## config.mk

```make
export PLATFORM = ihp-sg13g2
export DESIGN_NAME = status_register_flat
export DESIGN_NICKNAME = d
export VERILOG_FILES = /design/src/rtl/status_pkg.sv /design/src/rtl/status_register_if.sv /design/src/rtl/status_stack.sv /design/src/rtl/status_register.sv /design/src/flat_wrapper.sv
export SDC_FILE = /design/constraint.sdc
export NUM_CORES = 1
export LEC_CHECK = 0
export BUFFER_PORTS_ARGS = -buffer_cell sg13g2_buf_2
export CORE_AREA = 24 24 97 100
export CTS_CLUSTER_SIZE = 6
export DETAILED_ROUTE_END_ITERATION = 7
export DIE_AREA = 0 0 121 124
export PLACE_DENSITY = 0.8
export SLEW_MARGIN = 25
export SYNTH_ARGS = -nofsm -noshare
export SYNTH_HDL_FRONTEND = slang
export SYNTH_SLANG_ARGS = --single-unit
```

## constraint.sdc

```tcl
create_clock -name clk -period 0.85 [get_ports clk]
set_input_delay 0.0425 -clock clk [delete_from_list [all_inputs] [get_ports clk]]
set_output_delay 0.0425 -clock clk [all_outputs]
set_load 0.05 [all_outputs]
```

## src/rtl/status_pkg.sv

```systemverilog
// NZCV flag register shared definitions.
// Also imported by the condition checker.
package status_pkg;

  localparam int Z_BIT = 3;
  localparam int C_BIT = 2;
  localparam int N_BIT = 1;
  localparam int V_BIT = 0;

  typedef logic [3:0] nzcv_t;

  localparam nzcv_t NZCV_RST = 4'b0000;

  // Builds a flag word in {Z,C,N,V} order.
  function automatic nzcv_t mk_nzcv(
    input logic n,
    input logic z,
    input logic c,
    input logic v
  );
    nzcv_t f;
    f        = NZCV_RST;
    f[Z_BIT] = z;
    f[C_BIT] = c;
    f[N_BIT] = n;
    f[V_BIT] = v;
    return f;
  endfunction

endpackage

```

## src/rtl/status_register_if.sv

```systemverilog
// Request/response bundle of the flag register.
// master drives requests, slave is the register.
interface status_register_if
  import status_pkg::*;
#(
  parameter int DEPTH = 4,
  localparam int CW = $clog2(DEPTH + 1)
);

  logic          stall;
  logic          s_en;
  nzcv_t         alu_flags;
  logic          msr_we;
  nzcv_t         msr_data;
  logic          push;
  logic          pop;
  logic          err_clr;
  nzcv_t         status;
  logic [CW-1:0] depth_cnt;
  logic          full;
  logic          empty;
  logic          ovf_err;
  logic          unf_err;
  logic          pp_err;

  modport master (
    output stall, s_en, alu_flags,
    output msr_we, msr_data,
    output push, pop, err_clr,
    input  status, depth_cnt,
    input  full, empty,
    input  ovf_err, unf_err, pp_err
  );

  modport slave (
    input  stall, s_en, alu_flags,
    input  msr_we, msr_data,
    input  push, pop, err_clr,
    output status, depth_cnt,
    output full, empty,
    output ovf_err, unf_err, pp_err
  );

endinterface

```

## src/rtl/status_stack.sv

```systemverilog
// LIFO of saved flag words for exception entry/return.
// Entries are not cleared on reset; only the count is.
module status_stack
  import status_pkg::*;
#(
  parameter int DEPTH = 4,
  localparam int CW = $clog2(DEPTH + 1),
  localparam int AW = $clog2(DEPTH)
) (
  input  logic          clk,
  input  logic          rst_n,
  input  logic          push_en,
  input  logic          pop_en,
  input  nzcv_t         din,
  output nzcv_t         top,
  output logic [CW-1:0] depth_cnt,
  output logic          full,
  output logic          empty
);

  nzcv_t         mem [DEPTH];
  logic [CW-1:0] cnt_q;
  logic [AW-1:0] wr_idx;
  logic [AW-1:0] rd_idx;

  assign wr_idx    = AW'(cnt_q);
  assign rd_idx    = AW'(cnt_q - 1'b1);
  assign top       = mem[rd_idx];
  assign depth_cnt = cnt_q;
  assign full      = (cnt_q == CW'(DEPTH));
  assign empty     = (cnt_q == '0);

  // Occupancy count; enables are pre-qualified by the caller.
  always_ff @(posedge clk) begin
    if (!rst_n) begin
      cnt_q <= '0;
    end else if (push_en) begin
      cnt_q <= cnt_q + 1'b1;
    end else if (pop_en) begin
      cnt_q <= cnt_q - 1'b1;
    end
  end

  // Entry storage, written at the current count.
  always_ff @(posedge clk) begin
    if (push_en) begin
      mem[wr_idx] <= din;
    end
  end

endmodule

```

## src/rtl/status_register.sv

```systemverilog
// NZCV flag register with save/restore stack.
// STATUS_FWD_EN: forward pending flag update onto status.
module status_register
  import status_pkg::*;
#(
  parameter int DEPTH = 4
) (
  input logic               clk,
  input logic               rst_n,
  status_register_if.slave  bus
);

  nzcv_t flags_q;
  nzcv_t flags_d;
  nzcv_t stk_top;
  logic  stk_full;
  logic  stk_empty;
  logic  act;
  logic  both;
  logic  push_req;
  logic  pop_req;
  logic  restore;
  logic  push_en;
  logic  pop_en;
  logic  ovf_set;
  logic  unf_set;
  logic  pp_set;
  logic  ovf_q;
  logic  unf_q;
  logic  pp_q;

  assign act      = !bus.stall;
  assign both     = bus.push && bus.pop;
  assign push_req = bus.push && !bus.pop;
  assign pop_req  = bus.pop && !bus.push;
  assign restore  = pop_req && !stk_empty;

  assign push_en = rst_n && act && push_req && !stk_full;
  assign pop_en  = rst_n && act && restore;

  assign ovf_set = act && push_req && stk_full;
  assign unf_set = act && pop_req && stk_empty;
  assign pp_set  = act && both;

  // Flag source priority: restore, direct write, ALU.
  always_comb begin
    flags_d = flags_q;
    if (restore) begin
      flags_d = stk_top;
    end else if (bus.msr_we) begin
      flags_d = bus.msr_data;
    end else if (bus.s_en) begin
      flags_d = bus.alu_flags;
    end
  end

  // Architectural flags, frozen while stalled.
  always_ff @(posedge clk) begin
    if (!rst_n) begin
      flags_q <= NZCV_RST;
    end else if (act) begin
      flags_q <= flags_d;
    end
  end

  // Sticky error bits; a new error beats a clear.
  always_ff @(posedge clk) begin
    if (!rst_n) begin
      ovf_q <= 1'b0;
      unf_q <= 1'b0;
      pp_q  <= 1'b0;
    end else begin
      ovf_q <= (ovf_q && !bus.err_clr) || ovf_set;
      unf_q <= (unf_q && !bus.err_clr) || unf_set;
      pp_q  <= (pp_q && !bus.err_clr) || pp_set;
    end
  end

  status_stack #(
    .DEPTH (DEPTH)
  ) u_stack (
    .clk       (clk),
    .rst_n     (rst_n),
    .push_en   (push_en),
    .pop_en    (pop_en),
    .din       (flags_d),
    .top       (stk_top),
    .depth_cnt (bus.depth_cnt),
    .full      (stk_full),
    .empty     (stk_empty)
  );

`ifdef STATUS_FWD_EN
  assign bus.status = act ? flags_d : flags_q;
`else
  assign bus.status = flags_q;
`endif

  assign bus.full    = stk_full;
  assign bus.empty   = stk_empty;
  assign bus.ovf_err = ovf_q;
  assign bus.unf_err = unf_q;
  assign bus.pp_err  = pp_q;

endmodule

```

## src/flat_wrapper.sv

```systemverilog
// flat-port wrapper written by rule: the top's interface ports become plain ports
module status_register_flat import status_pkg::*;
#(
  parameter int DEPTH = 4
)
  (clk, rst_n, bus_stall, bus_s_en, bus_alu_flags, bus_msr_we, bus_msr_data, bus_push, bus_pop, bus_err_clr, bus_status, bus_depth_cnt, bus_full, bus_empty, bus_ovf_err, bus_unf_err, bus_pp_err);
  status_register_if #(.DEPTH(DEPTH)) bus_i ();
  input logic clk;
  input logic rst_n;
  input wire logic [$bits(bus_i.stall)-1:0] bus_stall;
  input wire logic [$bits(bus_i.s_en)-1:0] bus_s_en;
  input wire logic [$bits(bus_i.alu_flags)-1:0] bus_alu_flags;
  input wire logic [$bits(bus_i.msr_we)-1:0] bus_msr_we;
  input wire logic [$bits(bus_i.msr_data)-1:0] bus_msr_data;
  input wire logic [$bits(bus_i.push)-1:0] bus_push;
  input wire logic [$bits(bus_i.pop)-1:0] bus_pop;
  input wire logic [$bits(bus_i.err_clr)-1:0] bus_err_clr;
  output wire logic [$bits(bus_i.status)-1:0] bus_status;
  output wire logic [$bits(bus_i.depth_cnt)-1:0] bus_depth_cnt;
  output wire logic [$bits(bus_i.full)-1:0] bus_full;
  output wire logic [$bits(bus_i.empty)-1:0] bus_empty;
  output wire logic [$bits(bus_i.ovf_err)-1:0] bus_ovf_err;
  output wire logic [$bits(bus_i.unf_err)-1:0] bus_unf_err;
  output wire logic [$bits(bus_i.pp_err)-1:0] bus_pp_err;
  assign bus_i.stall = bus_stall;
  assign bus_i.s_en = bus_s_en;
  assign bus_i.alu_flags = bus_alu_flags;
  assign bus_i.msr_we = bus_msr_we;
  assign bus_i.msr_data = bus_msr_data;
  assign bus_i.push = bus_push;
  assign bus_i.pop = bus_pop;
  assign bus_i.err_clr = bus_err_clr;
  assign bus_status = bus_i.status;
  assign bus_depth_cnt = bus_i.depth_cnt;
  assign bus_full = bus_i.full;
  assign bus_empty = bus_i.empty;
  assign bus_ovf_err = bus_i.ovf_err;
  assign bus_unf_err = bus_i.unf_err;
  assign bus_pp_err = bus_i.pp_err;
  status_register #(.DEPTH(DEPTH)) u_core (.clk(clk), .rst_n(rst_n), .bus(bus_i));
endmodule
```

# Yosys cells after proc, flatten, opt, wreduce, memory -nomap -nowiden
# Memories as Yosys holds them, arrays and structs flattened.
# Index checks and enable logic that the tools add are counted.
[word_totals]
ram_bits = 16
mem_count = 1
register_bits = 10
wordCells = 43
[op_classes]
muxes = 7
add_sub_neg = 2
reduce_logical = 27
eq_ne = 1
[mem_list]
columns = ["memory", "depth", "word_bits", "rd", "rd_ports_with_merged_regs", "wr", "line", "rtl"]
rows = [
  ["u_core.u_stack.mem", 4, 4, 1, 0, 1, "status_stack.sv:21", "nzcv_t mem [DEPTH];"],
]
[ops]
columns = ["operator", "count"]
rows = [
  ["logical AND 1 bit", 16],
  ["2-to-1 mux 4 bit", 3],
  ["logical NOT 1 bit", 6],
  ["2-to-1 mux 3 bit", 2],
  ["adder 3 x 1 -> 3 bit (second input constant)", 1],
  ["== test 3 bit (second input constant)", 1],
  ["logical NOT 3 bit", 1],
  ["logical OR 1 bit", 3],
  ["subtractor 3 x 1 -> 3 bit (second input constant)", 1],
  ["2-to-1 mux 1 bit", 2],
  ["nonzero test 2 bit", 1],
]

# Longest topological paths before layout
# Gate-level depths: netlist of the first run.
[depth]
depth_word = 6
mapped_depth = 6
ltp_nobuf = 4

# By module
# From an unflattened synthesis of the first run, not the netlist that was laid out.
[unflattened]
cells_unflattened = 121
hier_area_um2 = 2505.5
[by_module_without_submodules]
columns = ["module", "area_per_inst_um2", "instances", "cells_per_inst"]
rows = [
  ["status_stack", 1660.1, 1, 63],
  ["status_register", 845.4, 1, 58],
]

# Least setup slack after synthesis of the first run
# No wires, ideal clock.
[synth_path]
kind = "flip-flop to flip-flop"
start = "register u_core.u_stack.cnt_q[1] (netlist: u_core.u_stack.depth_cnt[1])"
end = "register u_core.ovf_q (netlist: u_core.bus.ovf_err)"
path_slack_ns = -0.588
n_path_buf = 2
arrival_time_ns = 1.316
path_stages_with_launch = 5
period_less_slack_ns = 1.438
required_time_ns = 0.727
cell_sequence = "dfrbpq_1 buf_4 buf_2 nor3_1 a21o_1"
[synth_between]
elab_chain_cells = 3
[synth_lines]
columns = ["item", "line", "rtl"]
rows = [
  ["start, declared", "status_stack.sv:22", "logic [CW-1:0] cnt_q;"],
  ["start signal, assigned", "status_stack.sv:38", "cnt_q <= cnt_q + 1'b1;"],
  ["start signal, assigned", "status_stack.sv:40", "cnt_q <= cnt_q - 1'b1;"],
  ["== test 3 bit", "status_stack.sv:30", "assign full = (cnt_q == CW'(DEPTH));"],
  ["net bus_full", "flat_wrapper.sv:20", "output wire logic [$bits(bus_i.full)-1:0] bus_full;"],
  ["logical AND 1 bit", "status_register.sv:41", "assign ovf_set = act && push_req && stk_full;"],
  ["logical OR 1 bit", "status_register.sv:73", "ovf_q <= (ovf_q && !bus.err_clr) || ovf_set;"],
  ["end signal, assigned", "status_register.sv:73", ""],
  ["end, declared", "status_register.sv:28", "logic ovf_q;"],
]
# The timed path passes the listed nets, and every way through them passes these cells.
# A chain may end at the register's enable or synchronous reset.

# Worst setup path in the final report of the first run
[layout_path]
start = "register u_core.u_stack.cnt_q[1] (netlist: u_core.u_stack.depth_cnt[1])"
end = "register u_core.flags_q[1] (netlist: u_core.bus.status[1])"
[layout_between]
elab_chain_cells = 4
word_cells_on_any_way = 6
[layout_lines]
columns = ["item", "line", "rtl"]
rows = [
  ["parallel branches: the longest is 3 deep, another holds memory read (4 x 4 bit)", "-", ""],
  ["2-to-1 mux 4 bit (*)", "status_register.sv:48", "if (restore) begin"],
  ["end signal, assigned", "status_register.sv:62", "flags_q <= flags_d;"],
  ["end, declared", "status_register.sv:13", "nzcv_t flags_q;"],
]
# Mark *: on every way between the ends.

==> metrics.yaml, run 1 <==
ys_types: 29
holdPathStages: 3
finClkSkew_ps: 5.348
timing.critical_path.buf_inv: 1
gp_routability_congestion: 0.5177
fmax_mhz: 1157
wl_metal3_mm: 2.144
n_tap_cell: 0
crit_path_start_kind: "register"
routed-wl-metal4_um: 182
grt_usage: 0.04685
top_layer_used: "Metal5"
grt_max_degree: 9
fin_hold_ws_ps: 45.19
via_per_inst: 5.650
worst_path_largest_cell_delay_ps: 240
endpoint_kind: "register"
tns_ps: -70.42
nFillCells: 245
synthTopCellsByCount: "dfrbpq_1 (26), mux2_1 (25), and2_1 (10), nand2_1 (7), o21ai_1 (6)"
insertion_delay_ps: 200
grt_pass1_vias: 1227
post_drt_wl_per_cell_um: 24.49
hold_viol_final: 0
synth_comb_area_leader: "multiplexers"
holdBufCountCts: 0
critPathKind: "reg -> reg"
dieArea_um2: 15000
arrival_ps: 950
p_leak_uw: 0.1408
drv_fanout: 0
timing.final.ws_setup_ps: -14.49
ys_seq_area_frac: 0.5018
timing.hold.worst.start: "bus_pop"
ios: 28
hpwl_mm: 4.046
ys_top_cells_by_area: "dfrbpq_1 (50%), mux2_1 (18%), mux4_1 (6.0%), and2_1 (3.6%), o21ai_1 (2.1%)"
finalSetupViolCount: 9
slew_headroom: 0.9336
synth_top_area_share: 0.5018
r2r-start: "u_core.u_stack.depth_cnt[1]"
grt_pass1_wl_mm: 7.790
rows: 19
violations: "setup timing"
metal2_length_mm: 2.716
r2r_end: "u_core.bus.status[1]"
vias: 1164
start_util: 0.4844
cp.required_ps: 930
r2r_setup_slack_ps: -10
drive_above_1_share: 0.3155
yosysMostFrequentCell: "dfrbpq_1"
cts_buffers: 5
hold_class: "in -> reg"
slew_violations: 0
clock-sinks: 26
final_nets: 221
n_antenna_cell: 0
cp.depth: 4
drc: 0
drt-pass1-iter-count: 4
cp_slowest_cell: "mux4_1"
rsz0062_at_grt: "yes"
tightest_slew_ps: 166.6
drt-total-wl_mm: 5.045
ir_worst_vdd_mv: 6.105
dr.first_iter.drc_count: 78
p_per_area_nw_per_um2: 803.5
worstPathMaxFanout: 6
antenna_found_initial: 0
cts_max_level: 2
path_cells: "buf_2, mux4_1, a22oi_1, o21ai_1"
drtAntennaViolNets: 0
status: "complete, but fails checks"
syn-cell-area_um2: 2538
cts_tree: "built"
fin_crit_ps: 864.5
die_x_um: 121
reg2reg_depth: 4
area_growth_pct: 31.95
overflow: 0
ys_seq_elements: 26
cp_top_family: "multiplexers"
clk_pin_slew_ps: 50
drv_cap: 0
min_period_over_period: 1.017
holdPathEnd: "u_core.bus.pp_err"
syn_area_per_cell_um2: 20.81
synthXorXnorAreaFrac: 0.005719
cts-root-buf: "buf_4"
yosys_warnings: 1
die_y_um: 124
syn_inst: 122
core_area_um2: 5240
yosys.area_share.simple: 0.1494
synth_ff_type: "dfrbpq_1"
clk_path_buf_depth: 2
io_buffers: 27
synth_mux_area_frac: 0.2388
synth_compound_area_frac: 0.07141
yosys.area.top_type: "dfrbpq_1"
[placed cells by master, fill, tap and decap left out, types with 2 or more instances in the layout]
cell type | synthesis | layout
a21oi_1 | 5 | 5
inv_1 | 5 | 7
nand2_2 | 0 | 3
o21ai_1 | 6 | 6
mux4_1 | 4 | 4
nand2b_2 | 2 | 2
dfrbpq_2 | 0 | 3
tiehi | 1 | 26
nor3_2 | 1 | 4
and2_1 | 10 | 6
buf_1 | 1 | 17
dfrbpq_1 | 26 | 23
buf_2 | 3 | 32
mux2_1 | 25 | 25
nor4_2 | 2 | 2
and2_2 | 0 | 4
nand2b_1 | 2 | 2
nand2_1 | 7 | 4
nor2_1 | 2 | 2
buf_4 | 1 | 11
buf_8 | 0 | 2
a22oi_1 | 5 | 5
[area by class of cell]
cell class                      count  area, um2  area share
Tie cell                           26      188.7     0.05634
Inverter                            5      27.22    0.008126
Clock buffer                        6      79.83     0.02384
Multi-Input combinational cell     85       1223      0.3651
Sequential cell                    26       1279      0.3819
Clock inverter                      2      10.89    0.003250
Timing Repair Buffer               56      540.7      0.1614
[power by group]
| part | internal (uW) | switching (uW) | total, uW |
|---|---|---|---|
| Clock | 238 | 270 | 508 |
| Sequential | 1800 | 43.1 | 1840 |
| Combinational | 173 | 166 | 339 |
| Total | 2210 | 479 | 2690 |
[worst min-delay path, cell delays in order]
cell	delay [ps]
buf_2	70
nand3b_1	40
a21oi_1	60
[worst max-delay path by stage]
stage                                      from                     endpoint
floorplan           u_core.u_stack.depth_cnt[1]     u_core.u_stack.mem[3][0]
global placement                      bus_stall  u_core.u_stack.depth_cnt[1]
detailed placement                    bus_stall  u_core.u_stack.depth_cnt[1]
CTS                 u_core.u_stack.depth_cnt[1]         u_core.bus.status[0]
global route        u_core.u_stack.depth_cnt[2]         u_core.bus.status[0]
finish              u_core.u_stack.depth_cnt[1]         u_core.bus.status[1]
[timing repair]
item	4_1_cts	5_1_grt
resized for setup	12	9
pin swaps	5	7
setup endpoints to repair	24	24
setup buffers	1	1
[flip-flops by register name (all words and copies together) (netlist names)]
name	count
u_core.bus.ovf_err	1
u_core.bus.pp_err	1
u_core.bus.status	4
u_core.bus.unf_err	1
u_core.u_stack.depth_cnt	3
u_core.u_stack.mem	16
[stage by stage]
| step | instance area (um2) | std cells | utilization | worst slack [ps] | total power (uW) |
|---|---|---|---|---|---|
| 3_5_place_dp | 3163 | 197 | 0.6035 | -82.79 | 2186 |
| 3_3_place_gp | 3163 | 197 | 0.6035 | -50.71 | 2172 |
| 4_1_cts | 3309 | 206 | 0.6316 | -44.34 | 2690 |
| 5_1_grt | 3349 | 206 | 0.6392 | -95.91 | 2781 |
| 6_report | 3349 | 206 | 0.6392 | -14.49 | 2691 |
| 2_1_floorplan | 2754 | 147 | - | -401.7 | 2071 |
[routing by layer]
metal,global-route usage,vias up
Metal5,0,-
Metal4,0.0009163,2
Metal3,0.06797,28
Metal2,0.1243,529
Metal1,-,605
[kinds of logic after synthesis]
kind of cell / after synthesis
other: 1
AND/OR/NAND/NOR: 37
buffers and inverters: 10
multiplexers: 29
flip-flops: 26
XOR/XNOR: 1
AO/OA/AOI/OAI: 18
Note: power is estimated with default switching activity, not from simulation.
==> run 2: changes to the inputs <==
--- a/config.mk
+++ b/config.mk
@@ -5,12 +5,13 @@
 export SDC_FILE = /design/constraint.sdc
 export NUM_CORES = 1
 export LEC_CHECK = 0
-export BUFFER_PORTS_ARGS = -buffer_cell sg13g2_buf_2
-export CORE_AREA = 24 24 97 100
+export CORE_AREA = 24 24 93 96
 export CTS_CLUSTER_SIZE = 6
 export DETAILED_ROUTE_END_ITERATION = 7
-export DIE_AREA = 0 0 121 124
+export DIE_AREA = 0 0 117 120
+export DONT_BUFFER_PORTS = 1
 export PLACE_DENSITY = 0.8
+export RECOVER_POWER = 25
 export SLEW_MARGIN = 25
 export SYNTH_ARGS = -nofsm -noshare
 export SYNTH_HDL_FRONTEND = slang
==> run 2 against run 1 <==
The run still ends with setup timing unresolved. Via count increased by 2.4%. Register-to-register slack got worse by 40 ps. Largest cell class unchanged. Total power shrank 4.5%. Critical path type unchanged. Die area decreased by 6.4%. Wire length grew 12%.
==> metrics.yaml, run 2 (same netlist as run 1, synthesis figures left out) <==
status: "complete, but fails checks"
violations: "setup timing"
p_per_area_nw_per_um2: 778.1
ios: 28
cts_buffers: 5
crit_path_start_kind: "register"
seq_power_share: 0.714
arrival_ps: 1000
fmax_mhz: 1103
placedCellCount: 175
finalPower_uw: 2570
p_sw_frac: 0.1857
hold_viol_final: 0
hpwl_mm: 4.198
p_sw_uw: 477.1
overflow: 0
nFillCells: 192
regMostFlops: "u_core.u_stack.mem"
finClkSkew_ps: 11.64
fin_crit_ps: 906.9
die_y_um: 120
cts_max_level: 2
cp.required_ps: 950
endpoint_kind: "register"
worstPathMaxFanout: 4
worst_path_largest_cell_delay_ps: 230
timing.final.ws_setup_ps: -56.87
clock-sinks: 26
dr.first_iter.drc_count: 133
io_buffers: 0
p_int_uw: 2092
cts_tree: "built"
final_common_cell: "tiehi"
rsz0062_at_grt: "yes"
drc: 0
ir_worst_vdd_mv: 4.406
final_cells: 192
p_comb_frac: 0.128
drv_fanout: 0
post_drt_wl_per_cell_um: 29.38
min_period_over_period: 1.067
drv_cap: 0
dieArea_um2: 14040
final_cell_mix: "tiehi (26), mux2_1 (25), buf_1 (23), dfrbpq_1 (23), buf_2 (9)"
grt_usage: 0.05253
vias: 1192
largest_reg_flops: 16
grt_pass1_wl_mm: 8.071
clk_pin_slew_ps: 70
finalSetupViolCount: 22
cp_slowest_cell: "dfrbpq_2"
hold_class: "in -> reg"
antenna_found_initial: 0
path_cells: "inv_1, nor4_2, buf_2, mux2_1"
tightest_slew_ps: 228.9
drt-pass1-iter-count: 4
insertion_delay_ps: 210
critPathKind: "reg -> reg"
cp_top_family: "flip-flops"
final_nets: 207
slew_violations: 0
pre_cts_slack_ps: -41.50
area_growth_pct: 30.09
drive_above_1_share: 0.2240
core_area_um2: 4670
via_per_inst: 6.208
drtAntennaViolNets: 0
die_x_um: 117
timing.critical_path.buf_inv: 2
n_antenna_cell: 0
slew_headroom: 0.9087
p_leak_uw: 0.1119
r2r_setup_slack_ps: -60
gp_routability_congestion: 0.5816
clk_path_buf_depth: 2
grt_pass1_vias: 1212
drt-total-wl_mm: 5.640
fin_hold_ws_ps: 30.87
clock_power_share: 0.158
cts-root-buf: "buf_2"
rows: 18
start_util: 0.5435
grt_max_degree: 9
n_tap_cell: 0
-- run 2: cell types whose count changed in the layout (fill, tap and decap cells not counted), moves of 5 or more --
cell,previous run,this run
buf_2,32,9
buf_4,11,4
buf_1,17,23
buf_8,2,7
dlygate4sd3_1,0,5
-- run 2: final timing paths --
kind	depth (start not counted)	startpoint	end
worst max-delay path	4	u_core.u_stack.depth_cnt[0]	u_core.u_stack.mem[1][3]
worst max register to register	4	u_core.u_stack.depth_cnt[0]	u_core.u_stack.mem[1][3]
worst min register to register	1	u_core.u_stack.mem[2][0]	u_core.u_stack.mem[2][0]
worst min-delay path	3	bus_err_clr	u_core.bus.unf_err
-- run 2: worst reg2reg max path, stage by stage, from the launching register on --
cell	delay (ps)
dfrbpq_2	230
inv_1	80
nor4_2	170
buf_2	150
mux2_1	170
-- run 2: timing repair --
action / 4_1_cts / 5_1_grt
resized for setup: 13 / 15
hold endpoints to repair: 7 / 0
setup buffers: 3 / 2
endpoints found under the setup margin: 25 / 27
hold buffers: 5 / 0
pin swaps: 5 / 6
-- run 2: per-stage QoR --
| stage | utilization | setup TNS [ps] | cell area, um2 |
|---|---|---|---|
| after floorplan | - | -8158 | 2754 |
| after global placement | 0.6395 | -90.38 | 2987 |
| after detailed placement | 0.6395 | -543.6 | 2987 |
| after CTS | 0.6857 | -545.4 | 3202 |
| after global routing | 0.7071 | -1969 | 3302 |
| final | 0.7071 | -699.2 | 3302 |
-- run 2: cell type report --
class                           instances  area [um2]  area share
Sequential cell                        26        1279      0.3874
Multi-Input combinational cell         85        1243      0.3764
Timing Repair Buffer                   42       500.8      0.1516
Tie cell                               26       188.7     0.05714
Clock buffer                            6       52.62     0.01593
Inverter                                5       27.22    0.008242
Clock inverter                          2       10.89    0.003297
-- run 2: power groups by stage --
stage          Clock (uW)  Sequential, uW  Combinational (uW)
6_report              405            1830                 330
5_1_grt               458            1840                 355
4_1_cts               407            1830                 305
3_5_place_dp            0            1870                 277
3_3_place_gp            0            1860                 269
2_1_floorplan           0            1880                 189
-- run 2: metal layers --
metal | vias up | global-route usage | wire length (um)
Metal5 | - | 0 | 0
Metal4 | 0 | 0.002389 | 335
Metal3 | 61 | 0.08680 | 2450
Metal2 | 549 | 0.1263 | 2854
Metal1 | 582 | - | -
==> run 3: changes to the inputs <==
--- a/config.mk
+++ b/config.mk
@@ -5,12 +5,12 @@
 export SDC_FILE = /design/constraint.sdc
 export NUM_CORES = 1
 export LEC_CHECK = 0
-export CORE_AREA = 24 24 93 96
+export CORE_AREA = 24 24 90 93
 export CTS_CLUSTER_SIZE = 6
 export DETAILED_ROUTE_END_ITERATION = 7
-export DIE_AREA = 0 0 117 120
+export DIE_AREA = 0 0 114 117
 export DONT_BUFFER_PORTS = 1
-export PLACE_DENSITY = 0.8
+export PLACE_DENSITY = 0.83
 export RECOVER_POWER = 25
 export SLEW_MARGIN = 25
 export SYNTH_ARGS = -nofsm -noshare
==> constraint.sdc (replaced) <==
create_clock -name clk -period 0.95 [get_ports clk]
set_input_delay 0.0475 -clock clk [delete_from_list [all_inputs] [get_ports clk]]
set_output_delay 0.0475 -clock clk [all_outputs]
set_load 0.05 [all_outputs]
==> run 3 against run 2 <==
The run still ends with setup timing unresolved. Highest routed layer unchanged. Largest power group unchanged. First-iteration DRC count down 23%. Critical path depth rose by 1. Total power is 12% lower. Hold slack got worse by 2.2 ps. Critical endpoint is now u_core.bus.status[2]. Register-to-register slack improved by 60 ps. Clock power shrank 15%. Sequential power decreased by 10%. Utilization is 1.5 points higher. Combinational power decreased by 20%. Sequential share of layout area is 3.2 points higher.
==> metrics.yaml, run 3 (same netlist as run 1, synthesis figures left out) <==
status: "complete, but fails checks"
violations: "setup timing"
final_cell_mix: "tiehi (26), mux2_1 (25), dfrbpq_1 (23)"
cp_slowest_cell: "dfrbpq_2"
drv_fanout: 0
critPathLaunch: "u_core.u_stack.depth_cnt[1]"
grt_pass1_vias: 1076
gp_routability_congestion: 0.5496
timing.hold.worst.start: "bus_err_clr"
regMostFlops: "u_core.u_stack.mem"
endpoint_kind: "register"
via_per_inst: 6.045
vias: 1076
p_leak_uw: 0.09301
final_cells: 178
io_buffers: 0
ios: 28
wl_metal3_mm: 2.151
drv_cap: 0
timing.final.ws_setup_ps: -1.310
arrival_ps: 1030
path_cells: "nor3_2, or2_2, buf_8, nand2_1, o21ai_1"
finClkSkew_ps: 5.001
clk_pin_slew_ps: 80
overflow: 0
core_area_um2: 4226
fin_crit_ps: 951.3
drt-pass1-iter-count: 4
antenna_found_initial: 0
r2r-start: "u_core.u_stack.depth_cnt[1]"
final_common_cell: "tiehi"
post_dp_cell_area_um2: 2847
drt-total-wl_mm: 5.012
grt_usage: 0.05311
cts_buffers: 5
start_util: 0.6007
dieArea_um2: 13340
min_period_over_period: 1.001
insertion_delay_ps: 200
rsz0062_at_grt: "yes"
die_y_um: 117
grt_max_degree: 9
r2r_setup_slack_ps: -1
n_antenna_cell: 0
slew_headroom: 0.8995
p_per_area_nw_per_um2: 737.9
placedCellCount: 164
cts_max_level: 2
final_nets: 193
drc: 0
clock-sinks: 26
grt_pass1_wl_mm: 7.653
drtAntennaViolNets: 0
hpwl_mm: 3.922
routed-wl-metal4_um: 78
cts-root-buf: "buf_2"
worstPathMaxFanout: 6
rows: 17
dr.first_iter.drc_count: 102
fmax_mhz: 1051
finalPower_uw: 2251
timing.critical_path.buf_inv: 1
finalSetupViolCount: 1
clk_path_buf_depth: 2
ir_worst_vdd_mv: 4.172
drive_above_1_share: 0.1573
crit_path_start_kind: "register"
cts_tree: "built"
slew_violations: 0
tightest_slew_ps: 252.0
area_growth_pct: 20.16
nFillCells: 174
critPathKind: "reg -> reg"
cp_top_family: "simple AND/OR/NAND/NOR gates"
n_tap_cell: 0
hold_viol_final: 0
worst_path_largest_cell_delay_ps: 240
hold_class: "in -> reg"
final_area_um2: 3050
post_drt_wl_per_cell_um: 28.16
metal2_length_mm: 2.782
die_x_um: 114
largest_reg_flops: 16
cp.required_ps: 1030
==> run 3: cell count changes in the layout (fill, tap and decap cells not counted) <==
cell / previous run / this run
a21oi_1: 4 / 5
a21oi_2: 1 / 0
buf_1: 23 / 18
buf_4: 4 / 1
buf_8: 7 / 2
dlygate4sd3_1: 5 / 4
nand2_1: 3 / 7
nand2_2: 4 / 0
nor3_1: 1 / 2
nor3_2: 4 / 3
nor4_1: 0 / 1
nor4_2: 3 / 2
==> run 3: layer usage <==
metal   vias up  part of all wire  global-route usage
Metal5        -                 0                   0
Metal4        0             0.016            0.001037
Metal3       21              0.43             0.08202
Metal2      501              0.56              0.1345
Metal1      554                 -                   -
==> run 3: cell type report <==
class                      count  area, um2  share of cell area
clock inverter                 2      10.89            0.003569
timing repair buffer          28      286.7             0.09399
tie                           26      188.7             0.06187
sequential                    26       1279              0.4194
inverter                       5      27.22            0.008923
multi-input combinational     85       1205              0.3950
clock buffer                   6      52.62             0.01725
==> run 3: metrics by stage <==
stage               setup TNS [ps]    util  hold slack (ps)  setup WS (ps)
floorplan                    -5839       -            163.1         -301.7
global placement                 0  0.6737            169.7          38.63
detailed placement               0  0.6737            171.8          5.010
CTS                              0  0.7097            17.67          11.13
global route                -667.3  0.7218            6.715         -49.18
finish                      -1.310  0.7218            28.71         -1.310
==> run 3: final timing paths <==
path                     endpoint  cells past startpoint
min reg2reg     u_core.bus.pp_err                      2
max reg2reg  u_core.bus.status[2]                      5
min            u_core.bus.unf_err                      3
max          u_core.bus.status[2]                      5
==> run 3: timing repair <==
| item | 4_1_cts | 5_1_grt |
|---|---|---|
| setup endpoints to repair | 6 | 25 |
| hold endpoints to repair | 6 | 0 |
| gates cloned | 0 | 0 |
| resized for setup | 4 | 11 |
| hold buffers | 4 | 0 |
| pin swaps | 1 | 4 |
| setup buffers | 1 | 1 |
==> run 3: where the power goes <==
group,switching (uW),internal (uW),total (uW)
logic,137,126,263
clock network,222,124,346
registers,40.4,1600,1640
==> run 3: worst reg2reg max path: stages (launching register included) <==
cell and delay (ps):
dfrbpq_2 240, nor3_2 170, or2_2 180, buf_8 90, nand2_1 60, o21ai_1 90
